--- src/rtl/moore_seq_pkg.sv ---
// Shared definitions for the Moore sequence transmitter/detector family:
// state encoding, common pattern constants and a width helper.
package moore_seq_pkg;

    typedef enum logic [1:0] {
        IDLE = 2'd0,
        SEND = 2'd1,
        GAP  = 2'd2,
        DONE = 2'd3
    } seq_state_e;

    localparam logic [3:0] DEF_PAT_1011 = 4'b1011;

    // Minimum of 1 bit so a counter always has a legal width.
    function automatic int clog2(input int v);
        int r;
        int x;
        r = 0;
        x = v - 1;
        while (x > 0) begin
            r++;
            x = x >> 1;
        end
        return (r == 0) ? 1 : r;
    endfunction

endpackage

--- src/rtl/moore_pattern_tx_if.sv ---
// Control/data bundle between a pattern transmitter (slave) and the block
// that configures and triggers it (master).
interface moore_pattern_tx_if #(
    parameter int PAT_W = 4,
    parameter int REP_W = 8
);
    logic             pat_load;
    logic [PAT_W-1:0] pat_in;
    logic             start;
    logic [REP_W-1:0] rep_cnt;
    logic             out;
    logic             out_valid;
    logic             busy;
    logic             done;

    modport master (
        output pat_load, pat_in, start, rep_cnt,
        input  out, out_valid, busy, done
    );

    modport slave (
        input  pat_load, pat_in, start, rep_cnt,
        output out, out_valid, busy, done
    );
endinterface

--- src/rtl/pattern_shreg.sv ---
// Parallel-load, left-shift register presenting its MSB; load has priority
// over shift so a reload can coincide with the final shift of a copy.
module pattern_shreg #(
    parameter int W = 4
) (
    input  logic         clk,
    input  logic         rst,
    input  logic         load,
    input  logic         shift,
    input  logic [W-1:0] din,
    output logic         msb
);
    logic [W-1:0] q;

    always_ff @(posedge clk) begin
        if (rst) begin
            q <= '0;
        end else if (load) begin
            q <= din;
        end else if (shift) begin
            q <= {q[W-2:0], 1'b0};
        end
    end

    assign msb = q[W-1];
endmodule

--- src/rtl/moore_pattern_tx.sv ---
// Moore serial pattern transmitter: sends a stored pattern MSB first, a
// programmable number of times, with a fixed idle gap between copies.
//
// state | meaning
// IDLE  | waiting for start; pattern register may be reloaded
// SEND  | shifting the current copy out, one bit per clock
// GAP   | idle spacing between copies, GAP_CYC cycles
// DONE  | one-cycle completion pulse before returning to IDLE
module moore_pattern_tx
    import moore_seq_pkg::*;
#(
    parameter int               PAT_W   = 4,
    parameter logic [PAT_W-1:0] DEF_PAT = DEF_PAT_1011,
    parameter int               GAP_CYC = 2,
    parameter int               REP_W   = 8
) (
    input  logic                  clk,
    input  logic                  rst,
    moore_pattern_tx_if.slave     bus
);
    localparam int               BW       = clog2(PAT_W);
    localparam logic [BW-1:0]    BIT_LAST = BW'(PAT_W - 1);
    localparam logic [3:0]       GAP_LAST = (GAP_CYC > 0) ? 4'(GAP_CYC - 1) : 4'd0;

    seq_state_e       state, state_nx;
    logic [PAT_W-1:0] pat_q, pat_nx;
    logic [BW-1:0]    bit_q, bit_nx;
    logic [REP_W-1:0] rep_q, rep_nx;
    logic [3:0]       gap_q, gap_nx;
    logic             sh_load, sh_shift, sh_msb;
    logic [PAT_W-1:0] sh_din;

    always_ff @(posedge clk) begin
        if (rst) begin
            state <= IDLE;
            pat_q <= DEF_PAT;
            bit_q <= '0;
            rep_q <= '0;
            gap_q <= '0;
        end else begin
            state <= state_nx;
            pat_q <= pat_nx;
            bit_q <= bit_nx;
            rep_q <= rep_nx;
            gap_q <= gap_nx;
        end
    end

    always_comb begin
        state_nx = state;
        pat_nx   = pat_q;
        bit_nx   = bit_q;
        rep_nx   = rep_q;
        gap_nx   = gap_q;
        sh_load  = 1'b0;
        sh_shift = 1'b0;
        sh_din   = pat_q;
        case (state)
            IDLE: begin
                // A load arriving with start is also the pattern for this frame.
                if (bus.pat_load) begin
                    pat_nx = bus.pat_in;
                end
                if (bus.start) begin
                    sh_load  = 1'b1;
                    sh_din   = bus.pat_load ? bus.pat_in : pat_q;
                    rep_nx   = (bus.rep_cnt == '0) ? '0 : bus.rep_cnt - REP_W'(1);
                    bit_nx   = BIT_LAST;
                    state_nx = SEND;
                end
            end
            SEND: begin
                sh_shift = 1'b1;
                if (bit_q != '0) begin
                    bit_nx = bit_q - BW'(1);
                end else if (rep_q != '0) begin
                    rep_nx = rep_q - REP_W'(1);
                    if (GAP_CYC == 0) begin
                        sh_load = 1'b1;
                        bit_nx  = BIT_LAST;
                    end else begin
                        gap_nx   = GAP_LAST;
                        state_nx = GAP;
                    end
                end else begin
                    state_nx = DONE;
                end
            end
            GAP: begin
                if (gap_q == '0) begin
                    sh_load  = 1'b1;
                    bit_nx   = BIT_LAST;
                    state_nx = SEND;
                end else begin
                    gap_nx = gap_q - 4'd1;
                end
            end
            DONE: begin
                state_nx = IDLE;
            end
            default: begin
                state_nx = IDLE;
            end
        endcase
    end

    pattern_shreg #(.W(PAT_W)) u_shreg (
        .clk   (clk),
        .rst   (rst),
        .load  (sh_load),
        .shift (sh_shift),
        .din   (sh_din),
        .msb   (sh_msb)
    );

    assign bus.out       = (state == SEND) & sh_msb;
    assign bus.out_valid = (state == SEND);
    assign bus.busy      = (state != IDLE);
    assign bus.done      = (state == DONE);
endmodule

--- src/flat_wrapper.sv ---
// flat-port wrapper written by rule: the top's interface ports become plain ports
module moore_pattern_tx_flat import moore_seq_pkg::*;
#(
    parameter int               PAT_W   = 4,
    parameter logic [PAT_W-1:0] DEF_PAT = DEF_PAT_1011,
    parameter int               GAP_CYC = 2,
    parameter int               REP_W   = 8
)
  (clk, rst, bus_pat_load, bus_pat_in, bus_start, bus_rep_cnt, bus_out, bus_out_valid, bus_busy, bus_done);
  moore_pattern_tx_if #(.PAT_W(PAT_W), .REP_W(REP_W)) bus_i ();
  input  logic clk;
  input  logic rst;
  input wire logic [$bits(bus_i.pat_load)-1:0] bus_pat_load;
  input wire logic [$bits(bus_i.pat_in)-1:0] bus_pat_in;
  input wire logic [$bits(bus_i.start)-1:0] bus_start;
  input wire logic [$bits(bus_i.rep_cnt)-1:0] bus_rep_cnt;
  output wire logic [$bits(bus_i.out)-1:0] bus_out;
  output wire logic [$bits(bus_i.out_valid)-1:0] bus_out_valid;
  output wire logic [$bits(bus_i.busy)-1:0] bus_busy;
  output wire logic [$bits(bus_i.done)-1:0] bus_done;
  assign bus_i.pat_load = bus_pat_load;
  assign bus_i.pat_in = bus_pat_in;
  assign bus_i.start = bus_start;
  assign bus_i.rep_cnt = bus_rep_cnt;
  assign bus_out = bus_i.out;
  assign bus_out_valid = bus_i.out_valid;
  assign bus_busy = bus_i.busy;
  assign bus_done = bus_i.done;
  moore_pattern_tx #(.PAT_W(PAT_W), .DEF_PAT(DEF_PAT), .GAP_CYC(GAP_CYC), .REP_W(REP_W)) u_core (.clk(clk), .rst(rst), .bus(bus_i));
endmodule
--- config.mk ---
export PLATFORM = ihp-sg13g2
export DESIGN_NAME = moore_pattern_tx_flat
export DESIGN_NICKNAME = d
export VERILOG_FILES = /design/src/rtl/moore_seq_pkg.sv /design/src/rtl/moore_pattern_tx_if.sv /design/src/rtl/pattern_shreg.sv /design/src/rtl/moore_pattern_tx.sv /design/src/flat_wrapper.sv
export SDC_FILE = /design/constraint.sdc
export NUM_CORES = 1
export LEC_CHECK = 0
export BUFFER_PORTS_ARGS = -buffer_cell sg13g2_buf_2
export CAP_MARGIN = 20
export CORE_MARGIN = 35
export CORE_UTILIZATION = 58
export DETAILED_ROUTE_END_ITERATION = 16
export GPL_ROUTABILITY_DRIVEN = 0
export PLACE_DENSITY = 0.81
export SLEW_MARGIN = 20
export SYNTH_ARGS = -nofsm -noshare
export SYNTH_HDL_FRONTEND = slang
export SYNTH_SLANG_ARGS = --single-unit
--- constraint.sdc ---
create_clock -name clk -period 1.78 [get_ports clk]
set_input_delay 0.267 -clock clk [delete_from_list [all_inputs] [get_ports clk]]
set_output_delay 0.267 -clock clk [all_outputs]
set_load 0.02 [all_outputs]
Word level (Yosys, flattened, before mapping):

Cells that the tools add are included.
W data, S select, Z words.

* register bits: 24
* word-level logic and storage cells: 61
* latch bits: 0
* memory bits (read-only): 0
* memory bits (writable): 0
* memories: 0

* muxes and demuxes: 27
* div/mod/pow operators: 0
* $lt $le $gt $ge: 0
* equal/unequal tests: 9
* multipliers: 0
* bitwise operators: 1
* reductions and logical operators: 14
* shift-type cells: 0
* add/subtract/negate cells: 4

Operator list (number)
* $mux W4: 8
* $mux W8: 4
* $pmux W8 S2: 1
* $sub A8 B1 Y8 const B: 2
* $mux W2: 6
* $reduce_and A4 Y1: 3
* $reduce_bool A2 Y1: 5
* $logic_not A8 Y1: 1
* $pmux W2 S4: 1
* $pmux W4 S2: 1
* $reduce_bool A8 Y1: 1
* $ne A2 B1 Y1 const B: 3
* $ne A2 B2 Y1 const B: 3
* $pmux W2 S3: 1
* $eq A2 B2 Y1 const B: 2
* $logic_not A4 Y1: 1
* $mux W1: 4
* $sub A4 B1 Y4 const B: 1
* $reduce_and A3 Y1: 1
* $reduce_bool A3 Y1: 1
* $eq A2 B1 Y1 const B: 1
* $logic_not A2 Y1: 1
* $pmux W1 S2: 1
* $sub A2 B1 Y2 const B: 1
* $and A1 B1 Y1: 1

Depth between registers and ports, before layout:

Gate-level depths: netlist (run 1).

* depth in word-level cells: 4
* mapped depth: 8

Modules after synthesis:

Synthesis (run 1) repeated with hierarchy kept, for this count alone.

* cell total of the unflattened synthesis: 187
* area total of the unflattened synthesis: 2768.5 µm²

Modules (own cells, without submodules)
* moore_pattern_tx: times used 1, seq. area each 979.8 µm², area each 2402.0 µm², cells an instance 166
* pattern_shreg: times used 1, seq. area each 196.0 µm², area each 366.5 µm², cells an instance 21

Worst setup path after synthesis (run 1):

Ideal clock, no wire load.

* kind: in2reg
* from: in bus_rep_cnt[0]
* to: reg u_core.rep_q[6]
* path slack: 0.688 ns
* data required time: 1.657 ns
* stages: 6
* setup time: 0.123 ns
* arrival time: 0.969 ns
* path buffers: 1
* cell sequence: or4_1 -> buf_2 -> nor3_2 -> mux2_1 -> o21ai_1 -> o21ai_1

* word-level cells in the longest chain between the ends: 4
* elaborated cells on any way between the ends: 5
* those cells by class: add/sub: 1; mux: 3; reduce/logical: 1

Ends and longest elaborated chain
* start, declared: line flat_wrapper.sv:16 `input wire logic [$bits(bus_i.rep_cnt)-1:0] bus_rep_cnt;`
* $sub A8 B1 Y8 / $logic_not A8 Y1 (equally long branches): line moore_pattern_tx.sv:67 `rep_nx = (bus.rep_cnt == '0) ? '0 : bus.rep_cnt - REP_W'(1);`
* $mux W8 *: line moore_pattern_tx.sv:67
* $mux W8 *: line moore_pattern_tx.sv:64 `if (bus.start) begin`
* $pmux W8 S2 *: line moore_pattern_tx.sv:58 `case (state)`
* end signal, assigned: line moore_pattern_tx.sv:44 `rep_q <= rep_nx;`
* end, declared: line moore_pattern_tx.sv:28 `logic [REP_W-1:0] rep_q, rep_nx;`

Every way passes the cells marked *; elsewhere a longest branch is shown, timed or not. The select of a mux whose other input is x is not followed.
A chain may end at the register's enable or synchronous reset.

Final worst setup path (run 1):

* from: reg u_core.state[0]
* to: out bus_out

* word-level cells in the longest chain between the ends: 2

Ends and longest elaborated chain
* start, declared: line moore_pattern_tx.sv:25 `seq_state_e state, state_nx;`
* start signal, assigned: line moore_pattern_tx.sv:41 `state <= state_nx;`
* $eq A2 B1 Y1: line moore_pattern_tx.sv:116 `assign bus.out = (state == SEND) & sh_msb;`
* $and A1 B1 Y1: line moore_pattern_tx.sv:116
* end, declared: line flat_wrapper.sv:17 `output wire logic [$bits(bus_i.out)-1:0] bus_out;`

Every way passes these cells.

==> metrics.md, run 1 <==
| Metric | Value |
|---|---|
| Result of the run | `completed` |
| Max-slew violations | `0` |
| Total leakage power | `92.1 nW` |
| Worst hold slack across all endpoints | `0.252 ns` |
| Cell at the root of the clock tree | `buf_4` |
| Min Tclk post-route | `1.48 ns` |
| Achievable frequency | `678 MHz` |
| Crit path max-delay cell type | `dfrbpq_1` |
| FF+latch count, synth | `24` |
| Post-CTS Resized | `0` |
| Post-Route Setup TNS | `0 ns` |
| P&R area growth vs syn | `13.5%` |
| Sequential cell area | `1180 sq um` |
| TAP cells | `0` |
| PD cells | `508 nW/um^2` |
| Synth Flop Type | `dfrbpq_1` |
| Synth cell types | `33` |
| WL Metal2 | `2840 um` |
| Transition time at the pin with the least slew margin | `0.344 ns` |
| Number of filler instances in the final layout | `227` |
| Via Count | `1,480` |
| Detail Route Metal4 WL | `276 um` |
| CTS sink cnt | `24` |
| Post-synth design cell area | `2830 sq um` |
| Critical Path, Cell by Cell | `buf_1 -> nand2b_1 -> inv_1 -> and2_1 -> buf_2` |
| Peak supply drop | `5.83 mV` |
| Count of unresolved DRC violations after routing | `0` |
| Area of the core | `4470 sq um` |
| Required time at the endpoint of the critical path | `1.51 ns` |
| Clock tree from TritonCTS | `done` |
| Die boundary height | `140 um` |
| Wire length of the first global-routing pass | `8630 um` |
| Tot GR Track Use | `3.81%` |
| Sort of element at the start of the critical path | `register` |
| Pre-Repair DR Iteration Count | `4` |
| Initial antenna violation count | `0` |
| Largest buffer count on any clock path | `2` |
| Die Footprint | `19,600 sq um` |
| Net count reported at finish | `256` |
| Metal3 WL | `2490 um` |
| Worst rel slew slack | `86.3%` |
| Source-to-sink clock delay at the later pin of the worst-skew pair | `0.19 ns` |
| Top cell family by delay on the critical path | `buffers and inverters` |
| Port-buffer cells | `19` |
| Class of the most critical hold timing path | `input port to register` |
| Residual overflow from global routing | `0` |
| Count of warnings emitted by yosys | `1` |
| Mean post-synth cell area | `14.7 sq um` |
| Number of top-level pins | `20` |
| Count of endpoints failing setup in the final report | `0` |
| Sequential cell area fraction in the yosys report | `41.6%` |
| Share of cells above drive strength 1 | `13.4%` |
| Post-CTS Hold Fix Bufs | `0` |
| Initial cell density of the core | `63.2%` |
| Number of violations of the max-capacitance limit | `0` |
| Post-detailed-route count of antenna-violating nets | `0` |
| Total count of hold-check failures in the final report | `0` |
| Slowest cell delay on critical path | `0.27 ns` |
| Pins over their fanout limit | `0` |
| Tcrit/Tclk final | `82.9%` |
| Via density per instance | `6.22` |
| Total Wirelength | `5600 um` |
| Critical path endpoint category | `output pin` |
| Unrepaired setup endpoints after global routing | `no` |
| Detailed Place HPWL | `4480 um` |
| Rows | `17` |
| Clock skew | `0.00722 ns` |
| Gate count of the mapped netlist | `193` |
| Max Fanout on Critical Path | `8` |
| 1st-iter DRT viols | `89` |
| Clock transition at the register clock pins on the worst setup and hold paths after CTS | `0.05 ns` |
| Width of the die | `140 um` |
| Multi-input logic area | `1520 sq um` |
| Buffers and inverters on the worst path | `3` |
| Wire per inst | `23.5 um` |
| Setup repair bufs after CTS | `0` |
| Ant. Diodes | `0` |
| Total CTS buffers | `5` |
| Category of the most critical setup path | `register to output pin` |
| Maximum number of pins on one net before global-route repair | `9` |
| Number of global-route vias before repair | `1,456` |
| H-tree Lvls | `2` |
| Crit path DAT | `1.21 ns` |
Yosys cell counts (4+ instances only):
library cell / instances / area [sq um]
a21oi_1: 21 / 191
a221oi_1: 5 / 72.6
and2_1: 4 / 36.3
buf_1: 4 / 29.0
buf_2: 4 / 36.3
dfrbpq_1: 24 / 1180
inv_1: 9 / 49.0
mux2_1: 9 / 163
nand2_1: 12 / 87.1
nand2b_1: 8 / 72.6
nand3_1: 11 / 99.8
nor2_1: 15 / 109
nor2b_1: 8 / 72.6
nor3_1: 9 / 81.6
o21ai_1: 23 / 209
or2_1: 4 / 36.3
flip-flops by register name (all words and copies together) (netlist names):
register          flops
u_core.state          2
u_core.bit_q          2
u_core.gap_q          4
u_core.rep_q          8
u_core.pat_q          4
u_core.u_shreg.q      4
power by group:
| group | switching, mW | internal [mW] |
|---|---|---|
| Clock | 0.115 | 0.104 |
| Combinational | 0.289 | 0.202 |
| Sequential | 0.0637 | 0.856 |
logic make-up (layout without fill, tap and decap cells):
logic type      after synthesis  in the layout  share of synthesized area (%)
compound gates               53             53                           18.4
xor+xnor                      1              1                          0.513
buf+inv                      18             40                           4.55
flops                        24             24                           41.6
mux                           9              9                           5.77
other cells                   1             24                          0.257
simple gates                 87             87                           28.9
stage by stage:
stage	instance area (sq um)	util (%)	worst slack (ns)	cells	total power, mW
final	3210	71.8	0.304	238	1.63
after global routing	3210	71.8	0.210	238	1.72
after CTS	3210	71.8	0.296	238	1.64
after detailed placement	3140	70.2	0.457	233	1.41
after global placement	3140	70.2	0.487	233	1.39
after floorplan	3000	-	0.688	216	1.29
worst paths after layout:
path | startpoint | endpoint | slack (ns) | depth (start not counted)
worst max-delay path | u_core.state[0] | bus_out | 0.30 | 5
worst max register to register | u_core.state[0] | u_core.rep_q[1] | 0.41 | 6
worst min register to register | u_core.gap_q[3] | u_core.gap_q[3] | 0.30 | 2
worst min-delay path | rst | u_core.rep_q[5] | 0.25 | 2
per-layer routing:
layer / part of all wire [%] / track usage (%) / vias up
Metal1: - / - / 767
Metal3: 44 / 6.33 / 54
Metal4: 4.9 / 0.0452 / 0
Metal2: 51 / 9.15 / 659
Metal5: 0 / 0 / -
layout make-up:
| class | instances | area share [%] |
|---|---|---|
| repair buffers | 26 | 6.95 |
| inverters | 9 | 1.53 |
| tie cells | 24 | 5.42 |
| flip-flops and latches | 24 | 36.6 |
| multi-input cells | 150 | 47.2 |
| clock buffers | 5 | 2.26 |
layout by cell type, fill, tap and decap left out:
| master | netlist | routed |
|---|---|---|
| buf_2 | 4 | 19 |
| xor2_1 | 1 | 1 |
| or3_1 | 1 | 1 |
| tiehi | 1 | 24 |
| nor2b_1 | 8 | 8 |
| nor2b_2 | 1 | 1 |
| or2_2 | 1 | 1 |
| a221oi_1 | 5 | 5 |
| and3_1 | 1 | 1 |
| inv_1 | 9 | 9 |
| nand3b_1 | 2 | 2 |
| or2_1 | 4 | 4 |
| o21ai_1 | 23 | 23 |
| or4_1 | 2 | 2 |
| nand3_1 | 11 | 11 |
| nand4_1 | 1 | 1 |
| nor2_1 | 15 | 15 |
| nor4_2 | 2 | 2 |
| dfrbpq_1 | 24 | 24 |
| a21o_1 | 1 | 1 |
| buf_1 | 4 | 7 |
| nor4_1 | 2 | 2 |
| a21oi_2 | 1 | 1 |
| mux2_1 | 9 | 9 |
| nand2_1 | 12 | 12 |
| nor2_2 | 1 | 1 |
| nor3_2 | 2 | 2 |
| buf_4 | 1 | 5 |
| nand2b_1 | 8 | 8 |
| nor3_1 | 9 | 9 |
| a22oi_1 | 2 | 2 |
| and2_1 | 4 | 4 |
| a21oi_1 | 21 | 21 |
Power figures use the tool's default switching activity.
==> inputs of run 2 (changes only) <==
ABC_AREA = 1   (was not set)
CORE_ASPECT_RATIO = 0.75   (was not set)
CORE_UTILIZATION = 52   (was 58)
PLACE_DENSITY = 0.77   (was 0.81)
clock period = 1.3 ns   (was 1.78 ns; I/O delays follow)
==> run 2 against run 1 <==
Clock skew is 0.0061 ns lower. Die area is 5.3% higher. Power is 35% higher. Setup slack worse by 0.22 ns. Cell count is 19% higher. Critical endpoint is now bus_out_valid. Critical path depth stayed put. Via count is 0.68% higher.
==> metrics.md, run 2 <==
| Metric | Value |
|---|---|
| Result of the run | `completed` |
| Synth cell types | `22` |
| PD cells | `671 nW/um^2` |
| CTS sink cnt | `24` |
| Post-detailed-route count of antenna-violating nets | `0` |
| Tot GR Track Use | `3.59%` |
| Clock skew | `0.00110 ns` |
| H-tree Lvls | `2` |
| Final WS setup | `0.0852 ns` |
| Power Internal | `1.57 mW` |
| Achievable frequency | `823 MHz` |
| Sort of element at the start of the critical path | `register` |
| Crit path DAT | `1.02 ns` |
| Number of filler instances in the final layout | `289` |
| End of the worst register-to-register path | `u_core.rep_q[5]` |
| Wire length of the first global-routing pass | `8660 um` |
| Area of the core | `5080 sq um` |
| Top library cells by usage in the layout, fill and taps aside | `51 x nand2_1, 33 x inv_1` |
| Slack of the worst reg-to-reg path | `0.09 ns` |
| Number of top-level pins | `20` |
| Number of cells on the worst hold path | `2` |
| Crit Reg-Reg Startpoint | `u_core.state[0]` |
| Post-placement setup slack | `0.00518 ns` |
| Min Tclk post-route | `1.21 ns` |
| TAP cells | `0` |
| Category of the most critical setup path | `register to output pin` |
| Pins over their fanout limit | `0` |
| Gate count of the mapped netlist | `224` |
| 1st-iter DRT viols | `48` |
| Top cell type by total area after synthesis | `dfrbpq_1` |
| Clock tree from TritonCTS | `done` |
| Top cells by area, synth | `dfrbpq_1 42%, nand2_1 13%, a21oi_1 8.2%, o21ai_1 7.2%, inv_1 6.5%` |
| Post-route cell area | `3280 sq um` |
| Via density per instance | `5.25` |
| Die Footprint | `20,600 sq um` |
| P_sw | `630 uW` |
| Length in cells of the worst reg-to-reg path | `11` |
| Area share of the largest cell type after synthesis | `42.3%` |
| Initial cell density of the core | `54.7%` |
| Sequential share of power | `56.2%` |
| Post-synth design cell area | `2780 sq um` |
| Number of violations of the max-capacitance limit | `0` |
| Total Wirelength | `5300 um` |
| Required time at the endpoint of the critical path | `1.11 ns` |
| Net count reported at finish | `302` |
| Class of the most critical hold timing path | `input port to register` |
| Mean post-synth cell area | `12.4 sq um` |
| Worst rel slew slack | `92.1%` |
| Total leakage power | `123 nW` |
| Detailed Place HPWL | `4240 um` |
| Width of the die | `154 um` |
| Total count of hold-check failures in the final report | `0` |
| Clock transition at the register clock pins on the worst setup and hold paths after CTS | `0.05 ns` |
| Biggest register | `u_core.rep_q` |
| Final core utilization | `64.6%` |
| Wire per inst | `18.7 um` |
| Via Count | `1,490` |
| Count of unresolved DRC violations after routing | `0` |
| Port-buffer cells | `19` |
| Sequential cell area fraction in the yosys report | `42.3%` |
| P&R area growth vs syn | `18.1%` |
| Max Fanout on Critical Path | `8` |
| Post-Route Setup TNS | `0 ns` |
| Proportion of total power due to net switching | `28.6%` |
| Tcrit/Tclk final | `93.4%` |
| Top cells by instance count after synthesis | `51 x nand2_1, 33 x inv_1, 25 x a21oi_1` |
| Placed cell area | `3150 sq um` |
| Rows | `16` |
| Most numerous cell in the Yosys netlist | `nand2_1` |
| Maximum number of pins on one net before global-route repair | `9` |
| Hold path endpoint | `u_core.rep_q[7]` |
| Most common library cell in the layout ignoring fill and taps | `nand2_1` |
| Peak supply drop | `5.63 mV` |
| Source-to-sink clock delay at the later pin of the worst-skew pair | `0.19 ns` |
| Flip-flop count of the largest register, all copies and words added | `8` |
| Transition time at the pin with the least slew margin | `0.197 ns` |
| Largest buffer count on any clock path | `2` |
| Relative contribution of the clock network to total power | `13.9%` |
| Die boundary height | `133 um` |
| Ant. Diodes | `0` |
| Residual overflow from global routing | `0` |
| Max-slew violations | `0` |
| Number of global-route vias before repair | `1,548` |
| Count of warnings emitted by yosys | `1` |
| Initial antenna violation count | `0` |
| Post-CTS Hold Fix Bufs | `0` |
| Count of endpoints failing setup in the final report | `0` |
| Critical path endpoint category | `output pin` |
| Comb pwr share | `29.9%` |
| Total CTS buffers | `5` |
| Hold path startpoint | `rst` |
| Pre-Repair DR Iteration Count | `4` |
| Synth Flop Type | `dfrbpq_1` |
| FF+latch count, synth | `24` |
| Cell at the root of the clock tree | `buf_4` |
| Share of cells above drive strength 1 | `13.0%` |
## run 2: cell types whose count changed after synthesis, sizes merged, moves of 4 or more
| cell | change |
|---|---|
| mux2 | -9 |
| nand2b | -4 |
| or2 | -5 |
| nor2b | -5 |
| nor3 | -6 |
| nor4 | -4 |
| inv | +25 |
| buf | -5 |
| a221oi | -5 |
| nor2 | +11 |
| nand2 | +44 |
## run 2: power groups by stage
| stage | registers, mW | logic (mW) | clock network [mW] |
|---|---|---|---|
| after floorplan | 1.23 | 0.474 | 0 |
| after global placement | 1.25 | 0.613 | 0 |
| after detailed placement | 1.25 | 0.620 | 0 |
| after CTS | 1.24 | 0.625 | 0.313 |
| after global routing | 1.25 | 0.749 | 0.339 |
| final | 1.24 | 0.660 | 0.306 |
## run 2: per-stage QoR
step	hold slack [ns]	cells	power (mW)
4_1_cts	0.158	277	2.18
3_5_place_dp	0.293	272	1.87
3_3_place_gp	0.290	272	1.86
2_1_floorplan	0.272	247	1.71
5_1_grt	0.155	284	2.34
6_report	0.159	284	2.20
## run 2: area by class of cell
cell class	count	area, sq um	area share, %
timing repair buffer	36	305	9.28
inverter	34	187	5.69
multi-input combinational	161	1370	41.7
clock buffer	5	72.6	2.21
sequential	24	1180	35.8
tie	24	174	5.30
## run 2: repair_timing
action | CTS | global route
setup buffers | 0 | 7
resized for setup | 0 | 2
setup endpoints to repair | 0 | 4
## run 2: worst max-delay path by stage
stage	from	cells after the start	end	slack (ns)
finish	u_core.state[0]	5	bus_out_valid	0.09
global route	u_core.state[0]	11	u_core.rep_q[3]	-0.02
detailed placement	bus_rep_cnt[0]	9	u_core.rep_q[6]	0.005
global placement	bus_rep_cnt[0]	9	u_core.rep_q[6]	0.03
CTS	u_core.state[0]	9	u_core.gap_q[2]	0.07
floorplan	u_core.rep_q[0]	9	u_core.rep_q[4]	0.15
## run 2: cell families (layout without fill, tap and decap cells)
| family | after synthesis | count (layout) | synth area share (%) |
|---|---|---|---|
| AND/OR/NAND/NOR | 110 | 110 | 32.1 |
| AO/OA/AOI/OAI | 50 | 50 | 16.5 |
| buffers and inverters | 38 | 75 | 8.36 |
| other | 1 | 24 | 0.261 |
| flip-flops | 24 | 24 | 42.3 |
| XOR/XNOR | 1 | 1 | 0.522 |
## run 2: per-layer routing
| layer | GRT usage, % | vias to the layer above | routed length, um |
|---|---|---|---|
| Metal5 | 0 | - | 0 |
| Metal4 | 0 | 0 | 103 |
| Metal3 | 5.62 | 15 | 2260 |
| Metal2 | 9.10 | 644 | 2940 |
| Metal1 | - | 831 | - |
## run 2: critical path: stages (launching register included)
cell	delay, ns
dfrbpq_1	0.23
inv_1	0.06
nor2_2	0.11
buf_1	0.10
buf_1	0.17
buf_2	0.15
==> inputs of run 3 (changes only) <==
CORE_UTILIZATION = 54   (was 52)
CTS_BUF_LIST = sg13g2_buf_8   (was not set)
PLACE_DENSITY = 0.79   (was 0.77)
==> run 3 against run 2 <==
Clock skew rose by 0.0011 ns. Design area fell by 0.17%. First-iteration DRC count fell by 17%. Global-route usage rose by 0.066 points. Combinational power fell by 3%. Routed wire length rose by 0.49%. Worst hold slack improved by 0.13 ns. Sequential cell count did not move. Register-to-register slack improved by 0.03 ns.
==> metrics.md, run 3 (same netlist as run 2, synthesis figures left out) <==
| Metric | Value |
|---|---|
| Sequential share of power | `53.1%` |
| Share of cells above drive strength 1 | `12.6%` |
| Placed cell area | `3160 sq um` |
| Result of the run | `completed` |
| Achievable frequency | `829 MHz` |
| Peak supply drop | `5.56 mV` |
| Number of violations of the max-capacitance limit | `0` |
| Worst hold slack across all endpoints | `0.292 ns` |
| Comb pwr share | `27.3%` |
| Post-CTS Hold Fix Bufs | `0` |
| Final WS setup | `0.0942 ns` |
| Net count reported at finish | `296` |
| PD cells | `715 nW/um^2` |
| Post-CTS Resized | `0` |
| Sort of element at the start of the critical path | `input port` |
| Category of the most critical setup path | `input port to register` |
| TAP cells | `0` |
| Clock tree from TritonCTS | `done` |
| Initial antenna violation count | `0` |
| Number of global-route vias before repair | `1,552` |
| Initial cell density of the core | `59.4%` |
| Length in cells of the worst reg-to-reg path | `10` |
| Ant. Diodes | `0` |
| Total count of hold-check failures in the final report | `0` |
| Critical path endpoint category | `register` |
| Width of the die | `153 um` |
| Setup repair bufs after CTS | `0` |
| Number of top-level pins | `20` |
| H-tree Lvls | `2` |
| Total CTS buffers | `5` |
| Largest buffer count on any clock path | `2` |
| Clock transition at the register clock pins on the worst setup and hold paths after CTS | `0.03 ns` |
| Placed Cells | `273` |
| Total Wirelength | `5330 um` |
| Via Count | `1,458` |
| Port-buffer cells | `19` |
| Post-layout instance count excluding filler cells | `278` |
| Relative contribution of the clock network to total power | `19.5%` |
| Required time at the endpoint of the critical path | `1.32 ns` |
| WL Metal2 | `2870 um` |
| Worst rel slew slack | `92.4%` |
| Cell at the root of the clock tree | `buf_8` |
| Crit path DAT | `1.23 ns` |
| Residual overflow from global routing | `0` |
| Total leakage power | `98.3 nW` |
| P_sw | `643 uW` |
| CTS sink cnt | `24` |
| Metal3 WL | `2420 um` |
| P&R area growth vs syn | `18.0%` |
| Min Tclk post-route | `1.21 ns` |
| Pre-Repair DR Iteration Count | `4` |
| Count of unresolved DRC violations after routing | `0` |
| Biggest register | `u_core.rep_q` |
| Rows | `15` |
| Power Internal | `1.70 mW` |
| Area of the core | `4680 sq um` |
| Via density per instance | `5.24` |
| Source-to-sink clock delay at the later pin of the worst-skew pair | `0.14 ns` |
| Die boundary height | `132 um` |
| Detailed Place HPWL | `4370 um` |
| 1st-iter DRT viols | `40` |
| Post-route cell area | `3280 sq um` |
| Max Fanout on Critical Path | `6` |
| Most common library cell in the layout ignoring fill and taps | `nand2_1` |
| Wire per inst | `19.2 um` |
| Pins over their fanout limit | `0` |
| Unrepaired setup endpoints after global routing | `no` |
| Proportion of total power due to net switching | `27.4%` |
| Tot GR Track Use | `3.65%` |
| Maximum number of pins on one net before global-route repair | `9` |
| Number of cells on the worst hold path | `3` |
| Die Footprint | `20,200 sq um` |
| Flip-flop count of the largest register, all copies and words added | `8` |
| Post-placement setup slack | `-0.0000538 ns` |
| Detail Route Metal4 WL | `40 um` |
| Tcrit/Tclk final | `92.8%` |
| Class of the most critical hold timing path | `input port to register` |
| Number of filler instances in the final layout | `262` |
| Top library cells by usage in the layout, fill and taps aside | `51 x nand2_1, 33 x inv_1, 25 x a21oi_1` |
| Count of endpoints failing setup in the final report | `0` |
| Transition time at the pin with the least slew margin | `0.190 ns` |
| Wire length of the first global-routing pass | `8650 um` |
| Post-detailed-route count of antenna-violating nets | `0` |
| Clock skew | `0.00217 ns` |
| Max-slew violations | `0` |
run 3: changes by cell type in the layout (fill, tap and decap cells not counted), sizes merged:
cell,before,now
buf,41,35
run 3: final cells by class:
class	instances	area, sq um	area share, %
Timing Repair Buffer	30	259	7.91
Clock buffer	5	118	3.60
Tie cell	24	174	5.31
Inverter	34	187	5.70
Multi-Input combinational cell	161	1360	41.6
Sequential cell	24	1180	35.9
run 3: metal layers:
metal	vias to the layer above	share of wire, %	GRT usage [%]
Metal1	817	-	-
Metal2	631	54	8.46
Metal3	10	45	6.34
Metal4	0	0.75	0
Metal5	-	0	0
run 3: worst paths after layout:
check                                     start  slack (ns)              end
worst max-delay path             bus_rep_cnt[0]        0.09  u_core.rep_q[4]
worst min-delay path             bus_rep_cnt[0]        0.29  u_core.rep_q[0]
worst max register to register  u_core.state[0]        0.12  u_core.rep_q[5]
worst min register to register  u_core.gap_q[3]        0.30  u_core.gap_q[3]
run 3: power groups by stage:
| stage | clock [mW] | sequential [mW] | combinational (mW) |
|---|---|---|---|
| 2_1_floorplan | 0 | 1.23 | 0.474 |
| 3_3_place_gp | 0 | 1.25 | 0.613 |
| 3_5_place_dp | 0 | 1.25 | 0.622 |
| 4_1_cts | 0.470 | 1.24 | 0.630 |
| 5_1_grt | 0.491 | 1.26 | 0.719 |
| 6_report | 0.458 | 1.24 | 0.641 |
run 3: metrics by stage:
stage / utilization (%) / setup TNS (ns) / power (mW)
4_1_cts: 70.0 / 0 / 2.34
3_5_place_dp: 67.5 / -0.0000538 / 1.88
6_report: 70.0 / 0 / 2.34
2_1_floorplan: - / 0 / 1.71
5_1_grt: 70.0 / 0 / 2.47
3_3_place_gp: 67.5 / 0 / 1.86
run 3: worst max-delay path, stage by stage:
cell     delay [ns]
buf_2          0.07
nor2_1         0.11
nand3_1        0.19
nor3_1         0.15
nand3_1        0.14
nand2_1        0.15
a21oi_1        0.08
nor2_1         0.08
nor2_1         0.05
